<file path="src/rtl/closest_hit_reducer_if.sv">
// Bundle of batch-control, lane-result and best-hit signals for closest_hit_reducer.
// The optional o_hit_cnt signal exists only when HIT_REDUCE_COUNT_EN is defined.
interface closest_hit_reducer_if #(
    parameter int LANES = 4,
    parameter int T_W   = 32,
    parameter int IDX_W = 32
);
    logic                   i_start;
    logic [IDX_W-1:0]       i_tri_cnt;
    logic [LANES-1:0]       i_valid;
    logic [LANES-1:0]       i_hit;
    logic [LANES*T_W-1:0]   i_t;
    logic [LANES*IDX_W-1:0] i_idx;
    logic                   o_busy;
    logic                   o_hit;
    logic [T_W-1:0]         o_t;
    logic [IDX_W-1:0]       o_idx;
    logic                   o_finish;
    logic                   o_err;
`ifdef HIT_REDUCE_COUNT_EN
    logic [IDX_W-1:0]       o_hit_cnt;
`endif

    modport master (
        output i_start, i_tri_cnt, i_valid, i_hit, i_t, i_idx,
`ifdef HIT_REDUCE_COUNT_EN
        input  o_hit_cnt,
`endif
        input  o_busy, o_hit, o_t, o_idx, o_finish, o_err
    );

    modport slave (
        input  i_start, i_tri_cnt, i_valid, i_hit, i_t, i_idx,
`ifdef HIT_REDUCE_COUNT_EN
        output o_hit_cnt,
`endif
        output o_busy, o_hit, o_t, o_idx, o_finish, o_err
    );
endinterface

</file>
<file path="src/rtl/closest_hit_reducer.sv">
// Multi-lane closest-hit accumulator: keeps the smallest signed t (and its triangle
// index) over a batch of results arriving up to LANES per cycle, flags protocol
// errors and raises o_finish when the batch is complete.
// Optional feature macro: HIT_REDUCE_COUNT_EN adds a saturating qualifying-hit counter.
module closest_hit_reducer #(
    parameter int        LANES = 4,
    parameter int        T_W   = 32,
    parameter int        IDX_W = 32,
    parameter int signed MIN_T = 0
) (
    input logic                  clk,
    input logic                  reset,
    closest_hit_reducer_if.slave bus
);
    localparam logic signed [T_W-1:0] T_MAX   = {1'b0, {(T_W-1){1'b1}}};
    localparam logic signed [T_W-1:0] T_FLOOR = T_W'(MIN_T);

    typedef enum logic [1:0] {S_IDLE, S_RUN, S_DRAIN, S_DONE} state_t;

    state_t                  state, state_next;
    logic [IDX_W-1:0]        rem, rem_next;
    logic [IDX_W-1:0]        valid_cnt;
    logic                    accept;
    logic                    err_set;
    logic                    finish_set;

    logic                    cand_v;
    logic signed [T_W-1:0]   cand_t;
    logic [IDX_W-1:0]        cand_idx;
    logic [LANES-1:0]        hit_lanes;
    logic signed [T_W-1:0]   lane_t;
    logic [IDX_W-1:0]        lane_idx;

    logic                    sv;
    logic signed [T_W-1:0]   st;
    logic [IDX_W-1:0]        sidx;

    logic                    best_hit;
    logic signed [T_W-1:0]   best_t;
    logic [IDX_W-1:0]        best_idx;
    logic                    finish;
    logic                    err;

    // Total ordering on (t, index) so the winner does not depend on lane order.
    function automatic logic better(input logic signed [T_W-1:0] ta,
                                    input logic [IDX_W-1:0]      ia,
                                    input logic signed [T_W-1:0] tb,
                                    input logic [IDX_W-1:0]      ib);
        return (ta < tb) || ((ta == tb) && (ia < ib));
    endfunction

    assign valid_cnt = IDX_W'($countones(bus.i_valid));

    // Lane tree: pick the best qualifying candidate among this cycle's lanes.
    always_comb begin
        cand_v    = 1'b0;
        cand_t    = T_MAX;
        cand_idx  = '0;
        hit_lanes = '0;
        lane_t    = '0;
        lane_idx  = '0;
        for (int n = 0; n < LANES; n++) begin
            lane_t   = $signed(bus.i_t[n*T_W +: T_W]);
            lane_idx = bus.i_idx[n*IDX_W +: IDX_W];
            if (bus.i_valid[n] && bus.i_hit[n] && (lane_t >= T_FLOOR)) begin
                hit_lanes[n] = 1'b1;
                if (!cand_v || better(lane_t, lane_idx, cand_t, cand_idx)) begin
                    cand_v   = 1'b1;
                    cand_t   = lane_t;
                    cand_idx = lane_idx;
                end
            end
        end
    end

    // Next-state logic: batch bookkeeping, error detection and completion.
    always_comb begin
        state_next = state;
        rem_next   = rem;
        accept     = 1'b0;
        err_set    = 1'b0;
        finish_set = 1'b0;
        if (bus.i_start) begin
            rem_next   = bus.i_tri_cnt;
            state_next = (bus.i_tri_cnt == '0) ? S_DONE : S_RUN;
        end else begin
            case (state)
                S_RUN: begin
                    accept = 1'b1;
                    if (valid_cnt > rem) begin
                        err_set  = 1'b1;
                        rem_next = '0;
                    end else begin
                        rem_next = rem - valid_cnt;
                    end
                    if (valid_cnt >= rem) begin
                        state_next = S_DRAIN;
                    end
                end
                S_DRAIN: begin
                    err_set    = (bus.i_valid != '0);
                    finish_set = 1'b1;
                    state_next = S_DONE;
                end
                default: begin
                    err_set = (bus.i_valid != '0);
                end
            endcase
        end
    end

    // State and remaining-count registers.
    always_ff @(posedge clk or posedge reset) begin
        if (reset) begin
            state <= S_IDLE;
            rem   <= '0;
        end else begin
            state <= state_next;
            rem   <= rem_next;
        end
    end

    // Stage register: holds this cycle's lane winner; a new batch discards it.
    always_ff @(posedge clk or posedge reset) begin
        if (reset) begin
            sv   <= 1'b0;
            st   <= T_MAX;
            sidx <= '0;
        end else if (bus.i_start || !accept) begin
            sv <= 1'b0;
        end else begin
            sv   <= cand_v;
            st   <= cand_t;
            sidx <= cand_idx;
        end
    end

    // Best-hit merge plus sticky finish/error flags.
    always_ff @(posedge clk or posedge reset) begin
        if (reset) begin
            best_hit <= 1'b0;
            best_t   <= T_MAX;
            best_idx <= '0;
            finish   <= 1'b0;
            err      <= 1'b0;
        end else if (bus.i_start) begin
            best_hit <= 1'b0;
            best_t   <= T_MAX;
            best_idx <= '0;
            finish   <= (bus.i_tri_cnt == '0);
            err      <= 1'b0;
        end else begin
            if (sv) begin
                best_hit <= 1'b1;
                if (!best_hit || better(st, sidx, best_t, best_idx)) begin
                    best_t   <= st;
                    best_idx <= sidx;
                end
            end
            if (finish_set) begin
                finish <= 1'b1;
            end
            if (err_set) begin
                err <= 1'b1;
            end
        end
    end

`ifdef HIT_REDUCE_COUNT_EN
    logic [IDX_W-1:0] hit_cnt;
    logic [IDX_W:0]   hit_sum;

    assign hit_sum = {1'b0, hit_cnt} + (IDX_W+1)'($countones(hit_lanes));

    // Saturating count of qualifying hits accepted during the batch.
    always_ff @(posedge clk or posedge reset) begin
        if (reset) begin
            hit_cnt <= '0;
        end else if (bus.i_start) begin
            hit_cnt <= '0;
        end else if (accept) begin
            hit_cnt <= hit_sum[IDX_W] ? {IDX_W{1'b1}} : hit_sum[IDX_W-1:0];
        end
    end

    assign bus.o_hit_cnt = hit_cnt;
`endif

    assign bus.o_busy   = (state == S_RUN) || (state == S_DRAIN);
    assign bus.o_hit    = best_hit;
    assign bus.o_t      = best_t;
    assign bus.o_idx    = best_idx;
    assign bus.o_finish = finish;
    assign bus.o_err    = err;
endmodule

</file>
<file path="src/flat_wrapper.sv">
// flat-port wrapper written by rule: the top's interface ports become plain ports
module closest_hit_reducer_flat 
#(
    parameter int        LANES = 4,
    parameter int        T_W   = 32,
    parameter int        IDX_W = 32,
    parameter int signed MIN_T = 0
)
  (clk, reset, bus_i_start, bus_i_tri_cnt, bus_i_valid, bus_i_hit, bus_i_t, bus_i_idx, bus_o_busy, bus_o_hit, bus_o_t, bus_o_idx, bus_o_finish, bus_o_err);
  closest_hit_reducer_if #(.LANES(LANES), .T_W(T_W), .IDX_W(IDX_W)) bus_i ();
  input logic clk;
  input logic reset;
  input wire logic [$bits(bus_i.i_start)-1:0] bus_i_start;
  input wire logic [$bits(bus_i.i_tri_cnt)-1:0] bus_i_tri_cnt;
  input wire logic [$bits(bus_i.i_valid)-1:0] bus_i_valid;
  input wire logic [$bits(bus_i.i_hit)-1:0] bus_i_hit;
  input wire logic [$bits(bus_i.i_t)-1:0] bus_i_t;
  input wire logic [$bits(bus_i.i_idx)-1:0] bus_i_idx;
  output wire logic [$bits(bus_i.o_busy)-1:0] bus_o_busy;
  output wire logic [$bits(bus_i.o_hit)-1:0] bus_o_hit;
  output wire logic [$bits(bus_i.o_t)-1:0] bus_o_t;
  output wire logic [$bits(bus_i.o_idx)-1:0] bus_o_idx;
  output wire logic [$bits(bus_i.o_finish)-1:0] bus_o_finish;
  output wire logic [$bits(bus_i.o_err)-1:0] bus_o_err;
  assign bus_i.i_start = bus_i_start;
  assign bus_i.i_tri_cnt = bus_i_tri_cnt;
  assign bus_i.i_valid = bus_i_valid;
  assign bus_i.i_hit = bus_i_hit;
  assign bus_i.i_t = bus_i_t;
  assign bus_i.i_idx = bus_i_idx;
  assign bus_o_busy = bus_i.o_busy;
  assign bus_o_hit = bus_i.o_hit;
  assign bus_o_t = bus_i.o_t;
  assign bus_o_idx = bus_i.o_idx;
  assign bus_o_finish = bus_i.o_finish;
  assign bus_o_err = bus_i.o_err;
  closest_hit_reducer #(.LANES(LANES), .T_W(T_W), .IDX_W(IDX_W), .MIN_T(MIN_T)) u_core (.clk(clk), .reset(reset), .bus(bus_i));
endmodule
</file>
<file path="config.mk">
export PLATFORM = asap7
export DESIGN_NAME = closest_hit_reducer_flat
export DESIGN_NICKNAME = d
export VERILOG_FILES = /design/src/rtl/closest_hit_reducer_if.sv /design/src/rtl/closest_hit_reducer.sv /design/src/flat_wrapper.sv
export SDC_FILE = /design/constraint.sdc
export NUM_CORES = 1
export LEC_CHECK = 0
export BUFFER_PORTS_ARGS = -buffer_cell BUFx2_ASAP7_75t_R
export CAP_MARGIN = 30
export CORE_ASPECT_RATIO = 1.75
export CORE_MARGIN = 0.75
export CORE_UTILIZATION = 45
export CORNER = TC
export CTS_CLUSTER_DIAMETER = 30
export DETAILED_ROUTE_END_ITERATION = 10
export PLACE_DENSITY = 0.7
export SLEW_MARGIN = 20
export SYNTH_ARGS = -nofsm -noshare
export SYNTH_HDL_FRONTEND = slang
export SYNTH_SLANG_ARGS = --single-unit
</file>
<file path="constraint.sdc">
# times in ps, capacitances in fF
create_clock -name clk -period 1080 [get_ports clk]
set_clock_uncertainty 20 [all_clocks]
set_input_delay 108 -clock clk [delete_from_list [all_inputs] [get_ports clk]]
set_output_delay 108 -clock clk [all_outputs]
set_load 10 [all_outputs]
</file>
Word-level counts from Yosys, hierarchy flattened --
Index checks and enable logic that the tools add are counted.
Word-level totals: input port bits 299, logic and storage cells 120, output and inout bits 68, flip-flop bits (word level) 166
Cells by class: add/sub/neg operators 4, $lt $le $gt $ge 14, multiplexer cells 48, reduce and logical (&&, ||, !) cells 37, eq/ne operators 7
Operators by type and width (count):
- 2-to-1 mux 32 bit | 23
- < comparator 32 bit | 8
- == test 32 bit | 4
- >= comparator 32 x 1 -> 1 bit, second input constant | 4
- adder 32 bit | 1
- >= comparator 32 bit | 1
- > comparator 32 bit | 1
- logical NOT 32 bit | 1
- subtractor 32 bit | 1
- 2-to-1 mux 1 bit | 21
- logical AND 1 bit | 12
- logical OR 1 bit | 10
- nonzero test 2 bit | 5
- 2-to-1 mux 2 bit | 3
- logical NOT 1 bit | 5
- adder 1 x 1 -> 2 bit | 2
- one-hot mux 2 bit (2 select lines) | 1
- AND reduction 2 bit | 2
- nonzero test 4 bit | 1
- inequality test 3 x 2 -> 1 bit, second input constant | 1
- nonzero test 3 bit | 1
- == test 2 x 1 -> 1 bit, second input constant | 1
- == test 2 bit, second input constant | 1

Depth between registers and ports, before layout --
Gate-level depths: netlist of the first run.
depth in word-level cells 22, depth in mapped cells 34, depth with buffers taken out 24

Least setup slack after synthesis of the first run --
No wires, ideal clock.
kind in2reg, start point in bus_i_t[31], end point reg u_core.st[0], stages on the path 28, data required time 1040.4 ps, path buffers 4, slack -24.5 ps, data arrival time 1064.9 ps, library setup time 19.6 ps, path through INVx2 BUFx2 AND4x1 XNOR2x2 OR4x1 OA33x2 AOI21x1 OAI21x1 AOI22x1 AO21x1 BUFx3 AO221x1 AND4x1 AND4x1 AND5x2 AOI22x1 AND3x1 BUFx2 AOI211x1 OA21x2 OA211x2 AND5x1 AND5x1 AND5x2 AND3x2 BUFx3 OR4x1 OA211x2
On the way: longest elaborated chain between the ends 21, elaborated cells between the ends (all ways) 40, classes of those cells order compare: 7; eq/ne: 3; mux: 17; reduce/logical: 13
RTL lines:
- start, declared | RTL line flat_wrapper.sv:17 | input wire logic [$bits(bus_i.i_t)-1:0] bus_i_t;
- >= comparator 32 x 1 -> 1 bit | RTL line closest_hit_reducer.sv:65 | if (bus.i_valid[n] && bus.i_hit[n] && (lane_t >= T_FLOOR)) begin
- logical AND 1 bit | RTL line closest_hit_reducer.sv:65
- 2-to-1 mux 32 bit | RTL line closest_hit_reducer.sv:65
- < comparator 32 bit / == test 32 bit (equally long branches) | RTL line closest_hit_reducer.sv:49 | return (ta < tb) || ((ta == tb) && (ia < ib));
- logical AND 1 bit | RTL line closest_hit_reducer.sv:49
- logical OR 1 bit | RTL line closest_hit_reducer.sv:49
- logical OR 1 bit | RTL line closest_hit_reducer.sv:67 | if (!cand_v || better(lane_t, lane_idx, cand_t, cand_idx)) begin
- 2-to-1 mux 32 bit | RTL line closest_hit_reducer.sv:67
- [... 5 more ...]
- 2-to-1 mux 32 bit | RTL line closest_hit_reducer.sv:67
- 2-to-1 mux 32 bit | RTL line closest_hit_reducer.sv:65
- < comparator 32 bit / == test 32 bit (equally long branches) | RTL line closest_hit_reducer.sv:49
- logical AND 1 bit | RTL line closest_hit_reducer.sv:49
- logical OR 1 bit | RTL line closest_hit_reducer.sv:49
- logical OR 1 bit | RTL line closest_hit_reducer.sv:67
- 2-to-1 mux 32 bit | RTL line closest_hit_reducer.sv:67
- 2-to-1 mux 32 bit * | RTL line closest_hit_reducer.sv:65
- end signal, assigned | RTL line closest_hit_reducer.sv:133 | st <= cand_t;
- end, declared | RTL line closest_hit_reducer.sv:35 | logic signed [T_W-1:0] st;
Mark *: on every way between the ends. The rest lies on a longest branch, timed or not. A chain may end at the register's enable or synchronous reset.

Worst setup path after layout of the first run --
start point in bus_i_t[31], end point reg u_core.sidx[11]
On the way: longest elaborated chain between the ends 21, elaborated cells between the ends (all ways) 40, classes of those cells order compare: 7; eq/ne: 3; mux: 17; reduce/logical: 13
RTL lines:
- >= comparator 32 x 1 -> 1 bit | RTL line closest_hit_reducer.sv:65
- logical AND 1 bit | RTL line closest_hit_reducer.sv:65
- 2-to-1 mux 32 bit | RTL line closest_hit_reducer.sv:65
- < comparator 32 bit / == test 32 bit (equally long branches) | RTL line closest_hit_reducer.sv:49
- logical AND 1 bit | RTL line closest_hit_reducer.sv:49
- logical OR 1 bit | RTL line closest_hit_reducer.sv:49
- logical OR 1 bit | RTL line closest_hit_reducer.sv:67
- 2-to-1 mux 32 bit | RTL line closest_hit_reducer.sv:67
- [... 5 more ...]
- 2-to-1 mux 32 bit | RTL line closest_hit_reducer.sv:67
- 2-to-1 mux 32 bit | RTL line closest_hit_reducer.sv:65
- < comparator 32 bit / == test 32 bit (equally long branches) | RTL line closest_hit_reducer.sv:49
- logical AND 1 bit | RTL line closest_hit_reducer.sv:49
- logical OR 1 bit | RTL line closest_hit_reducer.sv:49
- logical OR 1 bit | RTL line closest_hit_reducer.sv:67
- 2-to-1 mux 32 bit | RTL line closest_hit_reducer.sv:67
- 2-to-1 mux 32 bit * | RTL line closest_hit_reducer.sv:65
- end signal, assigned | RTL line closest_hit_reducer.sv:134 | sidx <= cand_idx;
- end, declared | RTL line closest_hit_reducer.sv:36 | logic [IDX_W-1:0] sidx;
Marks and branches as above.

==> flow_summary.ini, run 1 <==
[route]
via_per_inst = 7.99
antenna_left = 0
wirelength_um = 9330
drc = 0
drt-initial-drc-count = 846
wl_m3_um = 5020
dr.pass1.iters = 6
m4WireLength_um = 929
vias = 29600
routedWlPerCell_um = 2.52
wl_m2_um = 3000

[timing]
relSlewSlack_pct = 24.6
drv_slew = 0
timing.hold.ws_ps = 24.0
worstMarginPinSlew_ps = 241
setup_viol = 0
period_share_pct = 99.6
max_freq_mhz = 929
fin_crit_ps = 1076
finalHoldViolCount = 0
rsz0062_at_grt = yes

[power_and_ir_drop]
leakage_nw = 348
power_density_nw_per_um2 = 1790
p_total_uw = 712
vdd.ir_drop.worst_mv = 1.06

[final_layout]
syn_to_final_growth_pct = 24.3
drive_above_1_share_pct = 45.8
layout.nets = 3739
diodes = 0
final_util_pct = 56.4
finish.instance_area_um2 = 398
fillers = 3725

[synthesis]
ys_async_sr_fraction_pct = 100
synth_area_leaders = DFFASRHQNx1 20%, OA211x2 6.9%, NAND2x1 6.7%
netlist.top_cell.by_area = DFFASRHQNx1
synth_common_cells = 339 x INVx1, 245 x NAND2x1, 219 x AO21x1
synth_cells = 2636
yosysTopAreaCellShare_pct = 19.5
synth_most_common_cell = INVx1
synth_area_um2 = 320
synth-seq-cells = 165
yosys_warnings = 1
synth.distinct_cells = 52
post_synth.cell_area_avg_um2 = 0.122
synthFlopType = DFFASRHQNx1
ys_seq_area_share_pct = 19.5

[global_routing]
grt_pass1_wl_um = 13900
grt_overflow_total = 0
grt_pass1_vias = 27100
grt_max_degree = 72
grt_use_total_pct = 13.3

[setup_path]
crit_slowest_cell = AND5x2
crit_fanout = 8
regToRegStartpoint = u_core.bus.o_idx[0]
crit_path_max_incr_delay_ps = 66
required_ps = 1138
cpMostUsedCell = BUFx6f
critPathLaunch = bus_i_t[31]
worst_setup_path_start_kind = primary input
crit_type = in -> reg
critPathArrivalTime_ps = 1134
reg2reg_depth = 23
cp-end-kind = flop

[clocking]
cts_tree = done
cts-hold-fix-buffers = 0
cts_root_buf = BUFx8
cts.sinks = 165
cts_buffer_depth = 3
clkTransAtPathRegs_ps = 19
insertion_delay_ps = 89
cts_htree_levels = 4
numCtsBuffers = 25

[floorplanning]
fp.dieW_um = 21.7
start_util_pct = 45.3
die_area_um2 = 797
fp-row-count = 130
dieHeight_um = 36.8
core_area_um2 = 707
ioPinCount = 367

[place]
dpl_cell_area_um2 = 386
portBuffers = 366
dp_hpwl_um = 7860
globalplace.congestion = 0.654

[min_path]
hold_path.startpoint = bus_i_idx[102]
hp-class = in -> reg
whs_path_depth = 2

[flow_run]
maxCapViolCount = 0

[status]
status = completed
-- repair_timing --
action / CTS / global route
setup buffers: 0 / 17
setup endpoints to repair: 0 / 63
resized for setup: 0 / 37
-- flip-flops by register name (all words and copies together), names as in the netlist --
register	flops
u_core.bus.o_idx	32
u_core.bus.o_t	32
u_core.rem	32
u_core.sidx	32
u_core.st	31
u_core.state	2
u_core.bus.o_err	1
u_core.bus.o_finish	1
u_core.bus.o_hit	1
u_core.sv	1
-- worst paths after layout --
path | slack, ps | to
min in group asynchronous | 27 | u_core.rem[28]
max reg2reg | 285 | u_core.bus.o_t[11]
min reg2reg | 39 | u_core.bus.o_hit
min | 24 | u_core.sidx[6]
max | 4 | u_core.sidx[11]
max in group asynchronous | 796 | u_core.bus.o_t[7]
-- layout by cell type, fill, tap and decap left out, types with 88 or more instances in the layout --
cell type | Yosys | final
MAJx2 | 88 | 88
OA211x2 | 190 | 190
BUFx3 | 26 | 359
XNOR2x2 | 102 | 102
INVx1 | 339 | 336
DFFASRHQNx1 | 165 | 165
AND2x2 | 90 | 90
AO21x1 | 219 | 212
NAND2x1 | 245 | 243
AO221x1 | 112 | 111
TIEHIx1 | 1 | 165
BUFx2 | 147 | 366
-- routing by layer --
layer,track usage [%],share of wire (%)
M2,27.4,32
M3,30.1,54
M4,2.84,10
M5,3.92,4.0
M6,0,0
M7,0,0
-- cells by family (layout without fill, tap and decap cells) --
logic type                 Yosys count  in the layout  share of synthesized area [%]
AOI/OAI and AO/OA                  942            943                           37.4
buffers and inverters              521           1162                           9.02
other                                1            165                         0.0137
xor gates and xnor gates           130            130                           6.52
and+or+nand+nor                    788            789                           23.9
DFF                                165            165                           19.5
adders and majority gates           89             89                           3.67
-- worst max-delay path: cells and delay by family --
| family | cells | cell delay, ps |
|---|---|---|
| AOI/OAI and AO/OA | 13 | 399 |
| buffers and inverters | 8 | 187 |
| and+or+nand+nor | 10 | 421 |
-- metrics by stage --
stage	TNS, ps	instances	setup slack, ps
floorplan	0	2800	0.964
global placement	-4073	3642	-69.1
detailed placement	-4667	3644	-79.3
CTS	0	3675	7.59
global route	-30.3	3703	-4.67
finish	0	3703	4.09
-- power by group --
part           internal, mW  switching [mW]  total, mW
sequential            0.166          0.0229      0.189
combinational         0.170           0.169      0.340
clock                 0.114          0.0695      0.183
total                 0.450           0.262      0.712
-- cell type report --
| cell class | instances | area [um2] | area share, % |
|---|---|---|---|
| clock buffer | 28 | 6.02 | 1.51 |
| timing repair buffer | 791 | 69.4 | 17.4 |
| sequential | 165 | 62.5 | 15.7 |
| tie | 165 | 7.22 | 1.81 |
| tap | 260 | 7.58 | 1.90 |
| inverter | 340 | 15.0 | 3.77 |
| multi-input combinational | 1951 | 230 | 57.8 |
| clock inverter | 3 | 0.219 | 0.0549 |
(Power assumes the default switching activity.)
==> run 2, diff against run 1 <==
--- a/config.mk
+++ b/config.mk
@@ -14,6 +14,7 @@
 export CTS_CLUSTER_DIAMETER = 30
 export DETAILED_ROUTE_END_ITERATION = 10
 export PLACE_DENSITY = 0.7
+export SETUP_SLACK_MARGIN = 40.0
 export SLEW_MARGIN = 20
 export SYNTH_ARGS = -nofsm -noshare
 export SYNTH_HDL_FRONTEND = slang
==> run 2 against run 1 <==
Against the previous run:
- sequential power about the same
- critical path depth rose by 2
- design area grew 1.2%
- non-clock buffer count is 34 higher
- critical endpoint is now u_core.st[27]
- largest cell class unchanged
==> flow_summary.ini, run 2 (synthesized netlist as in run 1, its figures left out) <==
[final_layout]
multi_input_area_um2 = 231
final_cell_mix = 370 x BUFx2, 367 x BUFx3, 336 x INVx1, 244 x NAND2x1, 210 x AO21x1
diodes = 0
layout.nets = 3777
final_util_pct = 57.0
regArea_um2 = 62.5
mostFrequentLayoutCell = BUFx2
fillers = 3752
syn_to_final_growth_pct = 25.8
drive_above_1_share_pct = 46.6
fin_cells = 3741

[power_and_ir_drop]
leakage_nw = 358
power_density_nw_per_um2 = 1760
p_total_uw = 711
clkPwrFrac_pct = 25.3
p_sw_uw = 265
p_sw_share_pct = 37.2
seqPwrFrac_pct = 26.5
vdd.ir_drop.worst_mv = 1.02
comb_power_share_pct = 48.2
p_int_uw = 446

[setup_path]
cp-end-kind = flop
crit_path_max_incr_delay_ps = 53
r2r_slack_ps = 269
crit_slowest_cell = OR5x1
crit_type = in -> reg
worst_setup_path_start_kind = primary input
regToRegEndpoint = u_core.bus.o_t[9]
crit_fanout = 8
reg2reg_depth = 23
regToRegStartpoint = u_core.bus.o_idx[0]
critPathArrivalTime_ps = 1113
cpMostUsedCell = BUFx6f
required_ps = 1124

[floorplanning]
core_area_um2 = 707
ioPinCount = 367
start_util_pct = 45.3
dieHeight_um = 36.8
die_area_um2 = 797
fp.dieW_um = 21.7
fp-row-count = 130

[timing]
drv_slew = 0
finalSetupTns_ps = 0
fin_crit_ps = 1069
max_freq_mhz = 935
setup_viol = 0
period_share_pct = 99.0
timing.hold.ws_ps = 24.2
worstMarginPinSlew_ps = 250
finalHoldViolCount = 0
relSlewSlack_pct = 21.9
rsz0062_at_grt = yes

[status]
status = completed

[route]
drc = 0
wirelength_um = 9660
antenna_left = 0
via_per_inst = 8.01
vias = 30000
dr.pass1.iters = 4
routedWlPerCell_um = 2.58
drt-initial-drc-count = 903

[min_path]
hold_path.startpoint = bus_i_idx[108]
whs_endpoint = u_core.sidx[12]
whs_path_depth = 2
hp-class = in -> reg

[global_routing]
grt_max_degree = 97
grt_use_total_pct = 13.9
grt_pass1_vias = 27500
grt_pass1_wl_um = 14300
grt_overflow_total = 0

[clocking]
cts_buffer_depth = 3
cts_htree_levels = 4
cts_root_buf = BUFx8
cts.sinks = 165
clkTransAtPathRegs_ps = 20
insertion_delay_ps = 90
cts_tree = done
numCtsBuffers = 25

[flow_run]
maxCapViolCount = 0

[place]
dp_hpwl_um = 7860
place_inst = 3649
globalplace.congestion = 0.686
portBuffers = 366
## run 2: area by class of cell
class | instances | share of cell area, %
Clock buffer | 28 | 1.43
Clock inverter | 3 | 0.0759
Inverter | 340 | 3.74
Multi-Input combinational cell | 1953 | 57.3
Sequential cell | 165 | 15.5
Tap cell | 260 | 1.88
Tie cell | 165 | 1.79
Timing Repair Buffer | 825 | 18.3
Timing Repair inverter | 2 | 0.0434
## run 2: stage by stage
stage	setup slack, ps	area (um2)
final	10.8	403
after global routing	2.53	403
after CTS	31.6	399
after detailed placement	-86.5	387
after global placement	-80.0	387
after floorplan	1.33	329
## run 2: what timing repair did
item	in CTS	in global routing
hold endpoints to repair	0	0
hold buffers	0	0
resized for setup	69	34
endpoints found under the setup margin	63	63
setup buffers	14	18
pin swaps	36	23
cloned	20	7
## run 2: worst max path at each step
stage	startpoint	endpoint	slack, ps	depth (start not counted)
after floorplan	bus_i_valid[0]	u_core.st[14]	1	28
after global placement	bus_i_hit[0]	u_core.st[11]	-80	29
after detailed placement	bus_i_hit[0]	u_core.st[9]	-86	28
after CTS	bus_i_valid[0]	u_core.sidx[14]	32	31
after global routing	bus_i_hit[0]	u_core.st[29]	3	33
final	bus_i_hit[0]	u_core.st[27]	11	33
## run 2: power groups by stage
| stage | Sequential (mW) | Combinational, mW | Clock [mW] |
|---|---|---|---|
| CTS | 0.189 | 0.338 | 0.181 |
| global route | 0.190 | 0.355 | 0.187 |
| floorplan | 0.189 | 0.246 | 0 |
| finish | 0.189 | 0.343 | 0.180 |
| detailed placement | 0.192 | 0.332 | 0 |
| global placement | 0.191 | 0.327 | 0 |
## run 2: worst max-delay path: cells and delay by family
family	cells	cell delay [ps]
adders and majority gates	1	27
AOI/OAI and AO/OA	13	408
and+or+nand+nor	8	319
xor gates and xnor gates	1	35
buffers and inverters	10	201
## run 2: routing by layer
metal	vias up	track usage, %	routed length, um
M6	2	0	0
M1	11300	-	-
M5	2	4.35	410
M7	-	0.146	11
M2	16300	27.6	3020
M4	270	2.85	976
M3	2119	32.1	5240
==> run 3, diff against run 2 <==
--- a/config.mk
+++ b/config.mk
@@ -6,7 +6,7 @@
 export NUM_CORES = 1
 export LEC_CHECK = 0
 export BUFFER_PORTS_ARGS = -buffer_cell BUFx2_ASAP7_75t_R
-export CAP_MARGIN = 30
+export CAP_MARGIN = 20
 export CORE_ASPECT_RATIO = 1.75
 export CORE_MARGIN = 0.75
 export CORE_UTILIZATION = 45
==> constraint.sdc (replaced) <==
# times in ps, capacitances in fF
create_clock -name clk -period 1080 [get_ports clk]
set_clock_uncertainty 20 [all_clocks]
set_input_delay 216 -clock clk [delete_from_list [all_inputs] [get_ports clk]]
set_output_delay 216 -clock clk [all_outputs]
set_load 10 [all_outputs]
==> run 3 against run 2 <==
Against the previous run:
- the flow now finishes with violations (setup timing)
- power increased by 2.8%
- sequential cell count is the same
- hold slack gained 14 ps
- setup slack worse by 96 ps
- first-iteration DRC count grew 9.9%
- critical path depth decreased by 2
- combinational power grew 3%
- critical path type unchanged
- critical endpoint is now u_core.sidx[1]
==> flow_summary.ini, run 3 (synthesized netlist as in run 1, its figures left out) <==
[timing]
max_freq_mhz = 858
drv_slew = 0
rsz0062_at_grt = yes
period_share_pct = 108
setup_viol = 63
worstMarginPinSlew_ps = 256
finalHoldViolCount = 0
relSlewSlack_pct = 20.1
layout_setup_ws_ps = -85.3
fin_crit_ps = 1165

[final_layout]
drive_above_1_share_pct = 48.4
fin_cells = 3858
fillers = 3749
layout.nets = 3892
mostFrequentLayoutCell = BUFx3
final_cell_mix = 480 x BUFx3, 370 x BUFx2, 336 x INVx1, 243 x NAND2x1, 210 x AO21x1
diodes = 0
syn_to_final_growth_pct = 29.0

[clocking]
cts-hold-fix-buffers = 0
cts_root_buf = BUFx8
numCtsBuffers = 25
cts_tree = done
cts.sinks = 165
cts_htree_levels = 4
cts_buffer_depth = 3
clkTransAtPathRegs_ps = 18
insertion_delay_ps = 89

[floorplanning]
dieHeight_um = 36.8
fp.dieW_um = 21.7
ioPinCount = 367
core_area_um2 = 707
fp-row-count = 130
die_area_um2 = 797
start_util_pct = 45.3

[power_and_ir_drop]
power_density_nw_per_um2 = 1770
clkPwrFrac_pct = 26.0
comb_power_share_pct = 48.2
p_sw_share_pct = 36.5
seqPwrFrac_pct = 25.8
p_total_uw = 732
leakage_nw = 371
vdd.ir_drop.worst_mv = 1.11
p_sw_uw = 267
p_int_uw = 464

[route]
dr.pass1.iters = 4
via_per_inst = 7.88
drc = 0
antenna_left = 0
routedWlPerCell_um = 2.50
wirelength_um = 9650
vias = 30400
drt-initial-drc-count = 992

[global_routing]
grt_pass1_wl_um = 14500
grt_max_degree = 73
grt_pass1_vias = 28200
grt_use_total_pct = 14.1
grt_overflow_total = 0

[min_path]
hp-class = reg -> reg

[setup_path]
crit_slowest_cell = OR4x1
crit_fanout = 20
critPathArrivalTime_ps = 1207
worst_setup_path_start_kind = primary input
required_ps = 1122
cp-end-kind = flop
cpMostUsedCell = BUFx6f
crit_path_max_incr_delay_ps = 50
crit_type = in -> reg

[place]
portBuffers = 366
dp_hpwl_um = 8010
globalplace.congestion = 0.638
place_inst = 3776

[status]
status = complete, but fails checks
violations = setup timing

[flow_run]
maxCapViolCount = 0
## run 3: cell types whose count changed in the layout (fill, tap and decap cells not counted), sizes merged
| cell | before | now |
|---|---|---|
| AND3 | 78 | 75 |
| BUF | 853 | 972 |
| OR3 | 64 | 65 |
## run 3: cell type report
| cell class | instances | area [um2] | area share, % |
|---|---|---|---|
| clock buffers | 30 | 6.34 | 1.53 |
| repair inverters | 2 | 0.175 | 0.0423 |
| tie cells | 165 | 7.22 | 1.75 |
| well taps | 260 | 7.58 | 1.83 |
| clock inverters | 3 | 0.233 | 0.0564 |
| inverters | 340 | 15.0 | 3.64 |
| flip-flops and latches | 165 | 62.5 | 15.1 |
| repair buffers | 942 | 83.5 | 20.2 |
| multi-input cells | 1951 | 231 | 55.8 |
## run 3: metal layers
| metal | GRT usage, % | routed length, um |
|---|---|---|
| M7 | 0 | 0 |
| M2 | 27.5 | 3000 |
| M6 | 0 | 0 |
| M5 | 5.13 | 526 |
| M3 | 32.2 | 5150 |
| M4 | 3.08 | 965 |
## run 3: critical path, delay by kind of cell
kind | cells | cell delay (ps)
simple gates | 6 | 214
compound gates | 16 | 515
xor+xnor | 1 | 39
buf+inv | 8 | 192
## run 3: timing repair
item                       CTS  global route
hold endpoints to repair     0             0
pin swaps                   32             5
setup buffers               27             4
gates resized for setup     71             9
gates cloned                16             0
setup endpoints to repair   63            63
## run 3: worst paths after layout
kind                                     start              endpoint  slack, ps  cells past startpoint
hold reg to reg               u_core.bus.o_hit      u_core.bus.o_hit         38                      1
hold / removal                u_core.bus.o_hit      u_core.bus.o_hit         38                      1
setup / recovery                bus_i_valid[0]        u_core.sidx[1]        -85                     31
max in group asynchronous                reset    u_core.bus.o_t[13]        708                      3
min in group asynchronous                reset        u_core.rem[27]        124                      2
setup reg to reg           u_core.bus.o_idx[0]  u_core.bus.o_idx[11]        314                     25
## run 3: per-stage QoR
| stage | setup WS, ps | util, % | cell area [um2] | hold WS (ps) | TNS (ps) |
|---|---|---|---|---|---|
| detailed placement | -185 | 56.4 | 399 | 39.2 | -11367 |
| global route | -88.9 | 58.5 | 413 | 40.0 | -5373 |
| floorplan | -107 | - | 329 | 35.5 | -6395 |
| finish | -85.3 | 58.5 | 413 | 38.2 | -5050 |
| CTS | -60.7 | 58.3 | 412 | 38.2 | -3578 |
| global placement | -173 | 56.3 | 398 | 37.7 | -10680 |
## run 3: power by group through the flow
stage | Clock, mW | Sequential [mW] | Combinational (mW)
final | 0.190 | 0.189 | 0.353
after global routing | 0.198 | 0.190 | 0.365
after CTS | 0.191 | 0.189 | 0.349
after detailed placement | 0 | 0.192 | 0.343
after global placement | 0 | 0.191 | 0.337
after floorplan | 0 | 0.189 | 0.246
